### src/rtl/manhattan_pipe.sv
// manhattan_pipe: two-stage L1 distance and signed split-axis delta for the kd-tree search engine.
// Define MANHATTAN_PRUNE_EN to add the best_dist input and the registered prune output.
module manhattan_pipe #(
   parameter int DIM        = 3,
   parameter int DATA_RANGE = 255,
   parameter int COORD_W    = $clog2(DATA_RANGE + 1),
   parameter int DIST_W     = $clog2(DATA_RANGE * DIM + 1),
   parameter int AXIS_W     = (DIM > 1) ? $clog2(DIM) : 1
) (
   input  logic                   clk,
   input  logic                   rst,
   input  logic                   in_valid,
   output logic                   in_ready,
   input  logic [AXIS_W-1:0]      axis,
   input  logic [DIM*COORD_W-1:0] a,
   input  logic [DIM*COORD_W-1:0] b,
   input  logic [DIM*COORD_W-1:0] c,
`ifdef MANHATTAN_PRUNE_EN
   input  logic [DIST_W-1:0]      best_dist,
   output logic                   prune,
`endif
   output logic                   out_valid,
   input  logic                   out_ready,
   output logic [DIST_W-1:0]      dist_out,
   output logic [COORD_W:0]       single_dist_out,
   output logic                   axis_err
);

   logic                 w_adv;
   logic [COORD_W:0]     w_diff [DIM];
   logic [COORD_W-1:0]   w_abs [DIM];
   logic [COORD_W-1:0]   w_c_sel;
   logic [COORD_W-1:0]   w_b_sel;
   logic                 w_axis_err;
   logic [COORD_W:0]     w_single;
   logic [DIST_W-1:0]    w_sum;

   logic                 r_s1_valid;
   logic [COORD_W-1:0]   r_s1_abs [DIM];
   logic [COORD_W:0]     r_s1_single;
   logic                 r_s1_err;

   // Whole pipe moves together; a held output freezes both stages.
   assign w_adv    = !out_valid || out_ready;
   assign in_ready = w_adv;

   always_comb begin
      w_c_sel    = '0;
      w_b_sel    = '0;
      w_axis_err = (int'(axis) >= DIM);
      for (int k = 0; k < DIM; k++) begin
         // One extra bit keeps the difference exact for any pair of coordinates.
         w_diff[k] = {1'b0, a[k*COORD_W +: COORD_W]} - {1'b0, b[k*COORD_W +: COORD_W]};
         w_abs[k]  = w_diff[k][COORD_W] ? (~w_diff[k][COORD_W-1:0] + 1'b1)
                                        : w_diff[k][COORD_W-1:0];
         if (int'(axis) == k) begin
            w_c_sel = c[k*COORD_W +: COORD_W];
            w_b_sel = b[k*COORD_W +: COORD_W];
         end
      end
      w_single = w_axis_err ? '0 : ({1'b0, w_c_sel} - {1'b0, w_b_sel});
   end

   always_comb begin
      w_sum = '0;
      for (int k = 0; k < DIM; k++) begin
         w_sum = w_sum + DIST_W'(r_s1_abs[k]);
      end
   end

   always_ff @(posedge clk or negedge rst) begin
      if (!rst) begin
         r_s1_valid  <= 1'b0;
         r_s1_single <= '0;
         r_s1_err    <= 1'b0;
         for (int k = 0; k < DIM; k++) begin
            r_s1_abs[k] <= '0;
         end
      end else if (w_adv) begin
         r_s1_valid  <= in_valid && in_ready;
         r_s1_single <= w_single;
         r_s1_err    <= w_axis_err;
         for (int k = 0; k < DIM; k++) begin
            r_s1_abs[k] <= w_abs[k];
         end
      end
   end

   always_ff @(posedge clk or negedge rst) begin
      if (!rst) begin
         out_valid       <= 1'b0;
         dist_out        <= '0;
         single_dist_out <= '0;
         axis_err        <= 1'b0;
      end else if (w_adv) begin
         out_valid       <= r_s1_valid;
         dist_out        <= w_sum;
         single_dist_out <= r_s1_single;
         axis_err        <= r_s1_err;
      end
   end

`ifdef MANHATTAN_PRUNE_EN
   logic [DIST_W-1:0]  r_s1_best;
   logic [COORD_W:0]   w_single_mag;
   logic               w_prune;

   assign w_single_mag = r_s1_single[COORD_W] ? -r_s1_single : r_s1_single;
   // An invalid axis never prunes, even against a zero best distance.
   assign w_prune      = !r_s1_err && (int'(w_single_mag) >= int'(r_s1_best));

   always_ff @(posedge clk or negedge rst) begin
      if (!rst) begin
         r_s1_best <= '0;
         prune     <= 1'b0;
      end else if (w_adv) begin
         r_s1_best <= best_dist;
         prune     <= w_prune;
      end
   end
`endif

endmodule

### config.mk
export PLATFORM = asap7
export DESIGN_NAME = manhattan_pipe
export DESIGN_NICKNAME = d
export VERILOG_FILES = /design/src/rtl/manhattan_pipe.sv
export SDC_FILE = /design/constraint.sdc
export NUM_CORES = 1
export LEC_CHECK = 0
export BUFFER_PORTS_ARGS = -buffer_cell BUFx4_ASAP7_75t_R
export CAP_MARGIN = 20
export CORE_ASPECT_RATIO = 0.9
export CORE_MARGIN = 1
export CORE_UTILIZATION = 31
export CORNER = WC
export CTS_CLUSTER_SIZE = 40
export DETAILED_ROUTE_END_ITERATION = 8
export GPL_TIMING_DRIVEN = 0
export HOLD_SLACK_MARGIN = 15.0
export SYNTH_ARGS = -nofsm -noshare
export SYNTH_HDL_FRONTEND = slang
export SYNTH_SLANG_ARGS = --single-unit
### constraint.sdc
# times in ps, capacitances in fF
create_clock -name clk -period 1120 [get_ports clk]
set_clock_uncertainty 20 [all_clocks]
set_input_delay 56 -clock clk [delete_from_list [all_inputs] [get_ports clk]]
set_output_delay 56 -clock clk [all_outputs]
set_load 5 [all_outputs]
=== Word level (Yosys, flattened, before mapping) ===
Index checks and enable logic that the tools add are counted.

* Register bits after elaboration: 56
* Bits of input ports: 78
* Output and inout bits: 22
* Word-level logic and storage cells: 39

* $add $sub $neg: 9
* Order comparisons: 1
* Eq/ne operators: 2
* Multiplexer cells: 10
* Bitwise gates (word level): 3
* Reduce and logical (&&, ||, !) cells: 4

{| class="wikitable"
|+ Operators with widths
! kind !! number
|-
| 8-bit two-way mux || 9
|-
| 8-bit by 8-bit subtractor with 9-bit output || 4
|-
| 8-bit by 1-bit adder with 8-bit output, second input constant || 3
|-
| 8-bit inverter || 3
|-
| 9-bit by 8-bit adder with 10-bit output || 1
|-
| 8-bit by 8-bit adder with 9-bit output || 1
|-
| 9-bit two-way mux || 1
|-
| 2-bit == test, second input constant || 2
|-
| 2-bit >= comparator, second input constant || 1
|-
| 2-bit zero test || 1
|-
| 1-bit logical AND || 1
|-
| 1-bit zero test || 1
|-
| 1-bit logical OR || 1
|}

=== Logic depth before layout (Yosys ltp) ===
Gate-level depths: netlist of the first run.

* Depth in word-level cells: 6
* Gate-level depth with buffers: 13
* Mapped depth without buffers: 12

=== Least setup slack after synthesis of the first run ===
OpenSTA, ideal clock, no wires.

* Kind: reg2reg
* Start: register r_s1_abs[9] in the netlist's numbering
* End: register dist_out[8]
* Setup time: 34.8 ps
* Arrival time: 621.5 ps
* Data required time: 1,065.2 ps
* Path slack: 443.7 ps
* Stages on the path, launching flop included: 13
* Path buffers: 0
* Period minus slack after synthesis: 676.3 ps
* Cells stage by stage: DFFASRHQNx1 > INVx1 > FAx1 > NOR2x1 > FAx1 > FAx1 > INVx1 > MAJx2 > MAJx2 > MAJx2 > MAJx2 > XNOR2x2 > AO21x1

* Cells in the longest elaborated chain, start to end: 2

{| class="wikitable"
|+ Ends and longest elaborated chain
! what !! line !! text
|-
| start, declared || 39 || <nowiki>logic [COORD_W-1:0] r_s1_abs [DIM];</nowiki>
|-
| start signal, assigned by index || 84 || <nowiki>r_s1_abs[k] <= w_abs[k];</nowiki>
|-
| 8-bit by 8-bit adder with 9-bit output || 67 || <nowiki>w_sum = w_sum + DIST_W'(r_s1_abs[k]);</nowiki>
|-
| 9-bit by 8-bit adder with 10-bit output || 67 ||
|-
| end signal, assigned || 97 || <nowiki>dist_out <= w_sum;</nowiki>
|-
| end, declared || 24 || <nowiki>output logic [DIST_W-1:0] dist_out,</nowiki>
|}

No other way between the ends.
A chain may end at the register's enable or synchronous reset.

=== Worst setup path after layout of the first run ===
* Start: register r_s1_abs[1] in the netlist's numbering
* End: register dist_out[9]

* Cells in the longest elaborated chain, start to end: 1

{| class="wikitable"
|+ Ends and longest elaborated chain
! what !! line
|-
| 9-bit by 8-bit adder with 10-bit output || 67
|}

No other way between the ends.

==> metrics.txt, run 1 <==
status=complete, no violations; Power, Total=0.000288 W; Combinational Power Share=between 60 and 70%; power per cell area=a little over 3000 nW/µm²; Fmax=~1.4 GHz; Worst-path clk slew=48 ps; Area growth syn-to-layout=22.0%; Lkg Pwr=908 nW; Iteration-0 DRC Markers=110; Synth Area per Inst=0.131 µm²; register area share after synthesis=between 20% and 30%; Worst Hold Class=input pin to register; Worst EP arrival=760 ps; Fin. Hold Viols=0; post-synthesis cell type count=40; mapped cell area=77.3 µm²; drt total wl=1.71 mm; maximum fanout along the worst path=2; Post-Synthesis Cells=590; core area=246 µm²; worst slew pin tran=~240 ps; most frequent CP cell=MAJx2; number of synthesized register bits=56; crit-path max cell delay=between 100 and 150 ps; Root Driver=BUFx4; n_diodes=0; Setup TNS=0 ps; HPWL after DPL=1.44 mm; RSZ-0062 raised after global routing=false; Clk Latency, worst-skew pair=88 ps; H-tree levels=2; layout cell share with drive strength beyond 1=46.8%; VDD IR max=between 1 and 1.5 mV; DR pass1 iterations=4; Tmin final=721 ps; die area=316 µm²; worst-path cell chain=INVx1 > FAx1 > NOR2x1 > FAx1 > FAx1 > INVx1 > MAJx2 > MAJx2 > MAJx2 > MAJx2 > OR3x1 > OAI21x1; DRC violations left=0; Switching Share=roughly 37%; asr flop ratio synth=100%; die height=17.0 µm; WP data required=1159 ps; WL/cell=1.96 µm; vias in the first global route=5132; CP startpoint kind=register; I/O Buffers=98; clock sink count=56; row count=55; largest delay contributor family on the critical path=adder cells; Crit. End Element=register; Initial Utilization=31.4%; clock network power share=7.8%; first-pass GRT wire length=2.70 mm; CP bufs+invs=2; CTS tree=built; final net count=851; routed vias/inst=around 6.3; largest net degree at the start of global routing=37; via count=5466; Sequential Power Share=26.2%; dominant register cell in the synthesized netlist=DFFASRHQNx1; DIE WIDTH=18.6 µm; Slowest-stage cell, CP=FAx1; Max Cap Violations=0; Slew headroom=24.5%; Final ANT Viol Nets=0; GRT Resource Usage Total=6.71%; setup bufs post-CTS=0; routability cong.=0.542; Synth Warn #=1; final period utilization=64.4%; grt total ovfl=0; cts repair resizes=0; final setup violation count=0; clk buf depth=2; switching power=0.000107 W; io pins=100; CTS Buf Count=5; Worst Path Class, Setup=register to register; cell internal pwr=around 0.00018 W; max-slew violations=0
Yosys cell counts, drive strengths merged, types with 6 or more instances:
| cell type | n | area share (%) |
|---|---|---|
| OR3 | 20 | 2.3 |
| XOR2 | 23 | 4.8 |
| FA | 14 | 3.7 |
| NOR2 | 26 | 2.9 |
| OA21 | 29 | 3.8 |
| AOI22 | 7 | 1.3 |
| OAI21 | 6 | 0.91 |
| INV | 84 | 4.8 |
| XNOR2 | 53 | 11 |
| OR2 | 19 | 2.2 |
| NAND2 | 31 | 3.5 |
| BUF | 17 | 2.2 |
| MAJ | 22 | 3.7 |
| AO21 | 55 | 6.2 |
| OA211 | 7 | 1.1 |
| AOI21 | 6 | 0.91 |
| AND3 | 9 | 1.0 |
| AO221 | 14 | 2.6 |
| AND2 | 62 | 7.2 |
| DFFASRHQN | 56 | 27 |
| AO22 | 7 | 1.2 |
power by group through the flow:
stage	Combinational [W]	Sequential (W)	Clock (W)
CTS	0.000192	0.0000755	0.0000229
floorplan	0.000158	0.0000758	0
finish	0.000190	0.0000753	0.0000224
global placement	0.000190	0.0000769	0
detailed placement	0.000191	0.0000770	0
global route	0.000200	0.0000763	0.0000238
per-stage QoR:
step           utilization (%)  setup slack (ps)  instances  hold WS, ps  instance area [µm²]
6_report                  38.3               399        870         19.1                 94.3
5_1_grt                   38.3               370        870         19.1                 94.3
4_1_cts                   38.3               400        870         17.4                 94.3
3_5_place_dp              37.7               407        853         66.6                 92.9
3_3_place_gp              37.7               413        853         66.7                 92.9
2_1_floorplan                -               444        645         7.75                 79.7
layer usage:
layer  part of all wire [%]  up-vias  track usage (%)  wire (µm)
M7                        0        -                0          0
M4                      9.1       45             2.23        156
M2                       43     2981             16.5        737
M1                        -     2191                -          -
M5                      3.3        0             1.87         57
M6                        0        0                0          0
M3                       44      249             12.4        757
worst paths after layout:
kind	start	slack (ps)	cells past startpoint	end
worst max-delay path	r_s1_abs[1]	399	12	dist_out[9]
worst min-delay path	b[8]	19	4	r_s1_abs[8]
worst max register to register	r_s1_abs[1]	399	12	dist_out[9]
worst min register to register	dist_out[9]	63	1	dist_out[9]
max in group asynchronous	rst	886	5	r_s1_abs[5]
min in group asynchronous	rst	20	4	r_s1_abs[0]
cell type report:
type                       count  area [µm²]
fill                        1259         152
multi-input combinational    432        50.5
sequential                    56        21.2
timing repair buffer         107        10.7
inverter                      84        3.75
tap                          110        3.21
tie                           56        2.45
buffer                        17        1.69
clock buffer                   5       0.510
clock inverter                 3       0.219
registers in the layout, summed over array words and instances (netlist names):
name / count
r_s1_err: 1
single_dist_out: 9
dist_out: 10
r_s1_single: 9
axis_err: 1
out_valid: 1
r_s1_abs: 24
r_s1_valid: 1
layout by cell type (no fill, tap or decap), types with 2 or more instances in the layout:
cell,n
NAND3x1,2
XNOR2x2,48
DFFASRHQNx1,56
AOI221x1,3
NOR2x1,26
OA22x2,3
BUFx2,21
NAND2x1,31
AND2x4,3
BUFx4,103
AOI211x1,4
FAx1,14
AO31x2,2
AO221x1,14
INVx1,82
AND2x2,59
AND4x1,3
AND3x1,9
INVx3,3
OA21x2,29
TIEHIx1,56
XOR2x2,23
AO22x1,4
BUFx12f,2
AO22x2,3
AO21x1,55
MAJx2,22
AOI22x1,7
XNOR2x1,5
OA211x2,7
OAI21x1,6
OR2x2,19
OA221x2,2
OR3x1,20
AOI21x1,6
BUFx3,2
worst min-delay path, stage by stage:
cell     delay [ps]
BUFx4            30
XNOR2x2          36
NAND2x1          12
OA21x2           23
repair_timing:
| item | 4_1_cts | 5_1_grt |
|---|---|---|
| endpoints found under the setup margin | 0 | 0 |
| hold buffers | 9 | 0 |
| hold endpoints to repair | 61 | 0 |
cell families (layout without fill, tap and decap cells):
logic type / count (synthesis) / count (layout) / share of synthesized area (%)
compound gates: 146 / 146 / 21.9
flops: 56 / 56 / 27.5
fa+ha+maj: 36 / 36 / 7.44
other cells: 1 / 56 / 0.0566
xor+xnor: 76 / 76 / 15.9
buf+inv: 101 / 216 / 7.04
simple gates: 174 / 174 / 20.2
Note: power is estimated with default switching activity, not from simulation.
==> run 2: changes to the inputs <==
--- a/config.mk
+++ b/config.mk
@@ -5,6 +5,7 @@
 export SDC_FILE = /design/constraint.sdc
 export NUM_CORES = 1
 export LEC_CHECK = 0
+export ABC_AREA = 1
 export BUFFER_PORTS_ARGS = -buffer_cell BUFx4_ASAP7_75t_R
 export CAP_MARGIN = 20
 export CORE_ASPECT_RATIO = 0.9
==> constraint.sdc (replaced) <==
# times in ps, capacitances in fF
create_clock -name clk -period 630 [get_ports clk]
set_clock_uncertainty 20 [all_clocks]
set_input_delay 31.5 -clock clk [delete_from_list [all_inputs] [get_ports clk]]
set_output_delay 31.5 -clock clk [all_outputs]
set_load 5 [all_outputs]
==> metrics.txt, run 2 <==
Post-Synthesis Cells=687 (+16%); Final ANT Viol Nets=0 (unchanged); CTS Buf Count=5 (unchanged); final period utilization=103% (+39 points); post-synthesis cell type count=40 (unchanged); fillcell total=1385 (+10%); Iteration-0 DRC Markers=95 (-14%); H-tree levels=2 (unchanged); commonest non-fill, non-tap cell in the layout=INVx1; final setup violation count=4 (+4); register area share after synthesis=25.1% (-2.4 points); CP startpoint kind=register; Post-Place Cells=952 (+12%); Initial Utilization=31.7% (+0.29 points); Sequential Power Share=25.3% (-0.9 points); Worst Path Class, Setup=register to register; Fmax=1.54 GHz (+11%); top post-synthesis cells by area=DFFASRHQNx1 (25%), NAND2x1 (10%), NOR2x1 (8.6%); vias in the first global route=5541 (+8.0%); Worst Hold Class=input pin to register; Clk Latency, worst-skew pair=90 ps (about the same); DRC violations left=0 (unchanged); Switching Share=41.9% (+4.6 points); switching power=0.000219 W (+100%); WL/cell=1.75 µm (-11%); via count=5905 (+8.0%); DR WL M3=760 µm (+0.40%); Worst-path clk slew=53 ps (+4 ps); commonest non-fill, non-tap cells in the layout=INVx1 (113), BUFx4 (101), NAND2x1 (99); Yosys top cell area share=25.1% (-2.4 points); routability cong.=0.551 (+1.8%); HPWL after DPL=1.50 mm (+4.0%); row count=57 (+3.6%); Crit. End Element=register; cell internal pwr=0.000303 W (+69%); power per cell area=5060 nW/µm² (+66%); post-route insts no fill=992 (+14%); Slew headroom=39.8% (+15 points); Final Instance Area=103 µm² (+9.7%); crit path to=dist_out[9]; DIE WIDTH=19.4 µm (+4.1%); final net count=969 (+14%); max-slew violations=0 (unchanged); max FFs per register=24 (unchanged); M2 WL=798 µm (+8.3%); Fin. Hold Viols=0 (unchanged); Regs by FF count=r_s1_abs (24), dist_out (10); RSZ-0062 raised after global routing=true; VDD IR max=1.58 mV (+11%); Synth Warn #=1 (unchanged); grt total ovfl=0 (unchanged); io pins=100 (unchanged); drt total wl=1.73 mm (+1.5%); Synth Area per Inst=0.123 µm² (-6.1%); Post-DP Area=100 µm² (+7.7%); Tmin final=650 ps (-70.9 ps); Power, Total=0.000524 W (+82%); core area=267 µm² (+8.4%); mapped cell area=84.5 µm² (+9.4%); status=finished with violations; reg2reg path depth=13 (+1); worst slew pin tran=193 ps (-49.0 ps); Worst EP arrival=691 ps (-69 ps); number of synthesized register bits=56 (unchanged); Synth area leader=DFFASRHQNx1; Root Driver=BUFx4; largest net degree at the start of global routing=57 (+54%); first-pass GRT wire length=2.78 mm (+3.0%); die area=343 µm² (+8.3%); WP data required=671 ps (-488 ps); CTS tree=built; Final Worst Setup Slack=-19.9 ps (-419 ps); clock network power share=8.2% (+0.4 points); M4 routed WL=141 µm (-9.6%); FF-to-FF setup slack=-20 ps (-419 ps); crit path from=r_s1_abs[1]; n_diodes=0 (unchanged); dominant register cell in the synthesized netlist=DFFASRHQNx1; post-layout util=38.8% (+0.48 points); layout cell share with drive strength beyond 1=32.9% (-14 points); I/O Buffers=96 (-2.0%); DR pass1 iterations=3 (-1); routed vias/inst=5.95 (-5.3%); asr flop ratio synth=100% (unchanged); most frequent cell after synthesis=INVx1; Combinational Power Share=66.5% (+0.5 points); reg2reg start=r_s1_abs[1]; Area growth syn-to-layout=22.4%; maximum fanout along the worst path=2 (unchanged); Biggest register=r_s1_abs; top routing layer used=M5; Max Cap Violations=0 (unchanged); Setup TNS=-31.5 ps (-31.5 ps); GRT Resource Usage Total=6.31% (-0.40 points); clock sink count=56 (unchanged); Critical R2R Capture=dist_out[9]; Lkg Pwr=976 nW (+7.4%); failing checks=negative setup slack; die height=17.7 µm (+4.0%); clk buf depth=2 (unchanged); commonest cells in the netlist=INVx1 (115), NAND2x1 (99), NOR2x1 (83)
[run 2: worst min-delay path by stage]
stage           startpoint             end  slack [ps]  cells after the start
2_1_floorplan          rst        axis_err         -17                      0
3_3_place_gp    r_s1_valid       out_valid          63                      1
3_5_place_dp   dist_out[5]     dist_out[5]          64                      1
4_1_cts               b[8]     r_s1_abs[8]          16                      4
5_1_grt          out_ready  r_s1_single[7]          15                      5
6_report              b[8]     r_s1_abs[8]          15                      4
[run 2: layer usage]
metal / GRT usage (%) / vias up
M7: 0 / -
M2: 16.3 / 3203
M4: 2.00 / 40
M6: 0 / 0
M3: 11.7 / 253
M5: 0.853 / 0
M1: - / 2409
[run 2: power by group through the flow]
stage | clock network (W) | registers [W] | logic [W]
finish | 0.0000430 | 0.000132 | 0.000348
global route | 0.0000456 | 0.000134 | 0.000367
CTS | 0.0000434 | 0.000132 | 0.000345
detailed placement | 0 | 0.000135 | 0.000330
global placement | 0 | 0.000135 | 0.000328
floorplan | 0 | 0.000133 | 0.000269
[run 2: logic make-up after synthesis]
family / count (synthesis) / share of synthesized area, %
buffers and inverters: 140 / 9.16
AOI/OAI and AO/OA: 144 / 18.9
and+or+nand+nor: 260 / 30.0
adders and majority gates: 25 / 5.09
DFF: 56 / 25.1
other: 1 / 0.0518
xor gates and xnor gates: 61 / 11.7
[run 2: metrics by stage]
stage                     setup slack [ps]  hold slack, ps
after floorplan                      -43.8           -16.7
after global placement               -87.4            62.6
after detailed placement             -93.3            63.9
after CTS                            -13.2            16.1
after global routing                 -43.1            15.2
final                                -19.9            14.6
[run 2: what timing repair did]
action	4_1_cts	5_1_grt
endpoints found under the setup margin	4	4
cloned	0	0
endpoints found under the hold margin	67	0
pin swaps	4	6
hold buffers	21	0
setup buffers	8	3
[run 2: critical path, stage by stage (launching register included)]
cell	delay [ps]
DFFASRHQNx1	104
INVx2	26
FAx1	64
BUFx3	41
NOR2x2	20
FAx1	45
FAx1	54
INVx1	25
MAJx2	43
MAJx2	44
NOR2x1	21
OA22x2	40
AO21x1	36
OA21x2	35
[run 2: cell type report]
| type | count | area, µm² | share of cell area, % |
|---|---|---|---|
| Sequential cell | 56 | 21.2 | 20.5 |
| Clock inverter | 3 | 0.321 | 0.310 |
| Tie cell | 56 | 2.45 | 2.37 |
| Tap cell | 114 | 3.32 | 3.21 |
| Clock buffer | 5 | 0.510 | 0.493 |
| Inverter | 122 | 5.54 | 5.36 |
| Multi-Input combinational cell | 490 | 55.5 | 53.7 |
| Buffer | 18 | 2.23 | 2.16 |
| Timing Repair Buffer | 128 | 12.3 | 11.9 |
==> run 3: changes to the inputs <==
--- a/config.mk
+++ b/config.mk
@@ -8,7 +8,6 @@
 export ABC_AREA = 1
 export BUFFER_PORTS_ARGS = -buffer_cell BUFx4_ASAP7_75t_R
 export CAP_MARGIN = 20
-export CORE_ASPECT_RATIO = 0.9
 export CORE_MARGIN = 1
 export CORE_UTILIZATION = 31
 export CORNER = WC
==> metrics.txt, run 3 (synthesis gave the netlist of run 2 again) <==
io pins=100 (unchanged); reg2reg start=r_s1_abs[9]; Power, Total=0.000515 W (-1.7%); Initial Utilization=31.7% (about the same); via count=5820 (-1.4%); RSZ-0062 raised after global routing=true; maximum fanout along the worst path=2 (unchanged); Slowest-stage cell, CP=DFFASRHQNx1; n_diodes=0 (unchanged); Clk Latency, worst-skew pair=87 ps (-2 ps); DIE WIDTH=18.5 µm (-4.6%); Critical R2R Capture=dist_out[9]; hold path startpoint=b[8]; Slew headroom=39.1% (-0.66 points); drt total wl=1.72 mm (-0.75%); post-place setup slack=-90.2 ps (+3.11 ps); crit-path max cell delay=101 ps (-3 ps); vias in the first global route=5599 (+1.0%); Crit. End Element=register; grt total ovfl=0 (unchanged); Fmax=1.57 GHz (+2.1%); Iteration-0 DRC Markers=76 (-20%); I/O Buffers=96 (unchanged); commonest non-fill, non-tap cell in the layout=INVx1; Lkg Pwr=973 nW (-0.32%); WL/cell=1.73 µm (-1.2%); largest net degree at the start of global routing=57 (unchanged); die area=343 µm² (about the same); clock sink count=56 (unchanged); Max Cap Violations=0 (unchanged); FF-to-FF setup slack=-7 ps (+13 ps); die height=18.5 µm (+4.8%); Biggest register=r_s1_abs; Worst-path clk slew=48 ps (-5 ps); core area=267 µm² (about the same); HPWL after DPL=1.50 mm (-0.35%); Hold WS=15.9 ps (+1.22 ps); worst slew pin tran=195 ps (+2.11 ps); CP startpoint kind=register; layout cell share with drive strength beyond 1=32.7% (-0.19 points); Post-DP Area=100 µm² (+0.17%); CTS Buf Count=5 (unchanged); Regs by FF count=r_s1_abs (24), dist_out (10); most frequent CP cell=FAx1; final period utilization=101% (-2.1 points); row count=60 (+5.3%); max FFs per register=24 (unchanged); Setup TNS=-6.60 ps (+24.9 ps); Worst Path Class, Setup=register to register; Worst Hold Path EP=r_s1_abs[8]; Worst Hold Class=input pin to register; Root Driver=BUFx4; failing checks=negative setup slack; final net count=968 (-0.10%); Hold Path Depth=4 (unchanged); final setup violation count=1 (-3); max-slew violations=0 (unchanged); reg2reg path depth=13 (unchanged); Tmin final=637 ps (-13.3 ps); worst-path cell chain=INVx1 > FAx1 > BUFx3 > NOR2x2 > FAx1 > FAx1 > INVx1 > MAJx2 > MAJx2 > NOR2x1 > OA22x2 > AO21x1 > OA21x2; DR pass1 iterations=3 (unchanged); WP data required=671 ps (about the same); Final Worst Setup Slack=-6.60 ps (+13.3 ps); VDD IR max=3.61 mV (+130%); Final ANT Viol Nets=0 (unchanged); status=finished with violations; clk buf depth=2 (unchanged); Final Instance Area=103 µm² (about the same); H-tree levels=2 (unchanged); Area growth syn-to-layout=22.4% (about the same); power per cell area=4980 nW/µm² (-1.7%); Worst EP arrival=677 ps (-13 ps); DRC violations left=0 (unchanged); commonest non-fill, non-tap cells in the layout=INVx1 (114), BUFx4 (101), NAND2x1 (99); GRT Resource Usage Total=6.29% (-0.022 points); routed vias/inst=5.84 (-1.9%); Fin. Hold Viols=0 (unchanged); first-pass GRT wire length=2.79 mm (+0.25%); CTS tree=built; routability cong.=0.560 (+1.7%)
-- run 3: cell count changes in the layout (fill, tap and decap cells not counted), sizes merged --
| cell | change |
|---|---|
| INV | -1 |
-- run 3: repair_timing --
action / 4_1_cts / 5_1_grt
hold endpoints to repair: 67 / 1
pin swaps: 4 / 4
cloned: 0 / 0
endpoints found under the setup margin: 4 / 4
setup buffers: 8 / 1
hold buffers: 21 / 1
-- run 3: area by class of cell --
class                           instances  area [µm²]
Clock buffer                            6       0.583
Tap cell                              120        3.50
Buffer                                 18        2.23
Inverter                              122        5.53
Fill cell                            1429         163
Multi-Input combinational cell        490        55.5
Clock inverter                          2       0.190
Sequential cell                        56        21.2
Timing Repair Buffer                  127        12.2
Tie cell                               56        2.45
-- run 3: power breakdown --
group | internal [W] | leakage [nW] | switching [W]
registers | 0.000118 | 135 | 0.0000142
logic | 0.000168 | 825 | 0.000173
clock network | 0.0000141 | 12.4 | 0.0000267
total | 0.000300 | 973 | 0.000214
-- run 3: worst max-delay path by stage --
stage | from | end | slack [ps] | depth (start not counted)
after detailed placement | r_s1_abs[9] | dist_out[9] | -90 | 12
after floorplan | r_s1_abs[9] | dist_out[9] | -44 | 12
after global routing | r_s1_abs[9] | dist_out[9] | -32 | 13
after global placement | r_s1_abs[9] | dist_out[9] | -83 | 12
final | r_s1_abs[9] | dist_out[9] | -7 | 13
after CTS | r_s1_abs[9] | dist_out[9] | -10 | 13
-- run 3: routing by layer --
metal / track usage, % / vias to the layer above / wire, µm
M7: 0 / - / 0
M6: 0 / 0 / 0
M5: 1.40 / 0 / 46
M4: 1.89 / 35 / 136
M3: 11.8 / 215 / 770
M2: 15.8 / 3163 / 767
M1: - / 2407 / -
-- run 3: critical path, delay by kind of cell, from the launching register on --
| family | cells | cell delay [ps] |
|---|---|---|
| AND/OR/NAND/NOR | 2 | 40 |
| buffers and inverters | 3 | 91 |
| flip-flops | 1 | 101 |
| AO/OA/AOI/OAI | 3 | 109 |
| adder cells (fa/ha/maj) | 5 | 247 |
-- run 3: per-stage QoR --
| step | std cells | util [%] |
|---|---|---|
| finish | 997 | 38.8 |
| global route | 997 | 38.8 |
| CTS | 995 | 38.7 |
| detailed placement | 958 | 37.6 |
| global placement | 958 | 37.6 |
| floorplan | 742 | - |
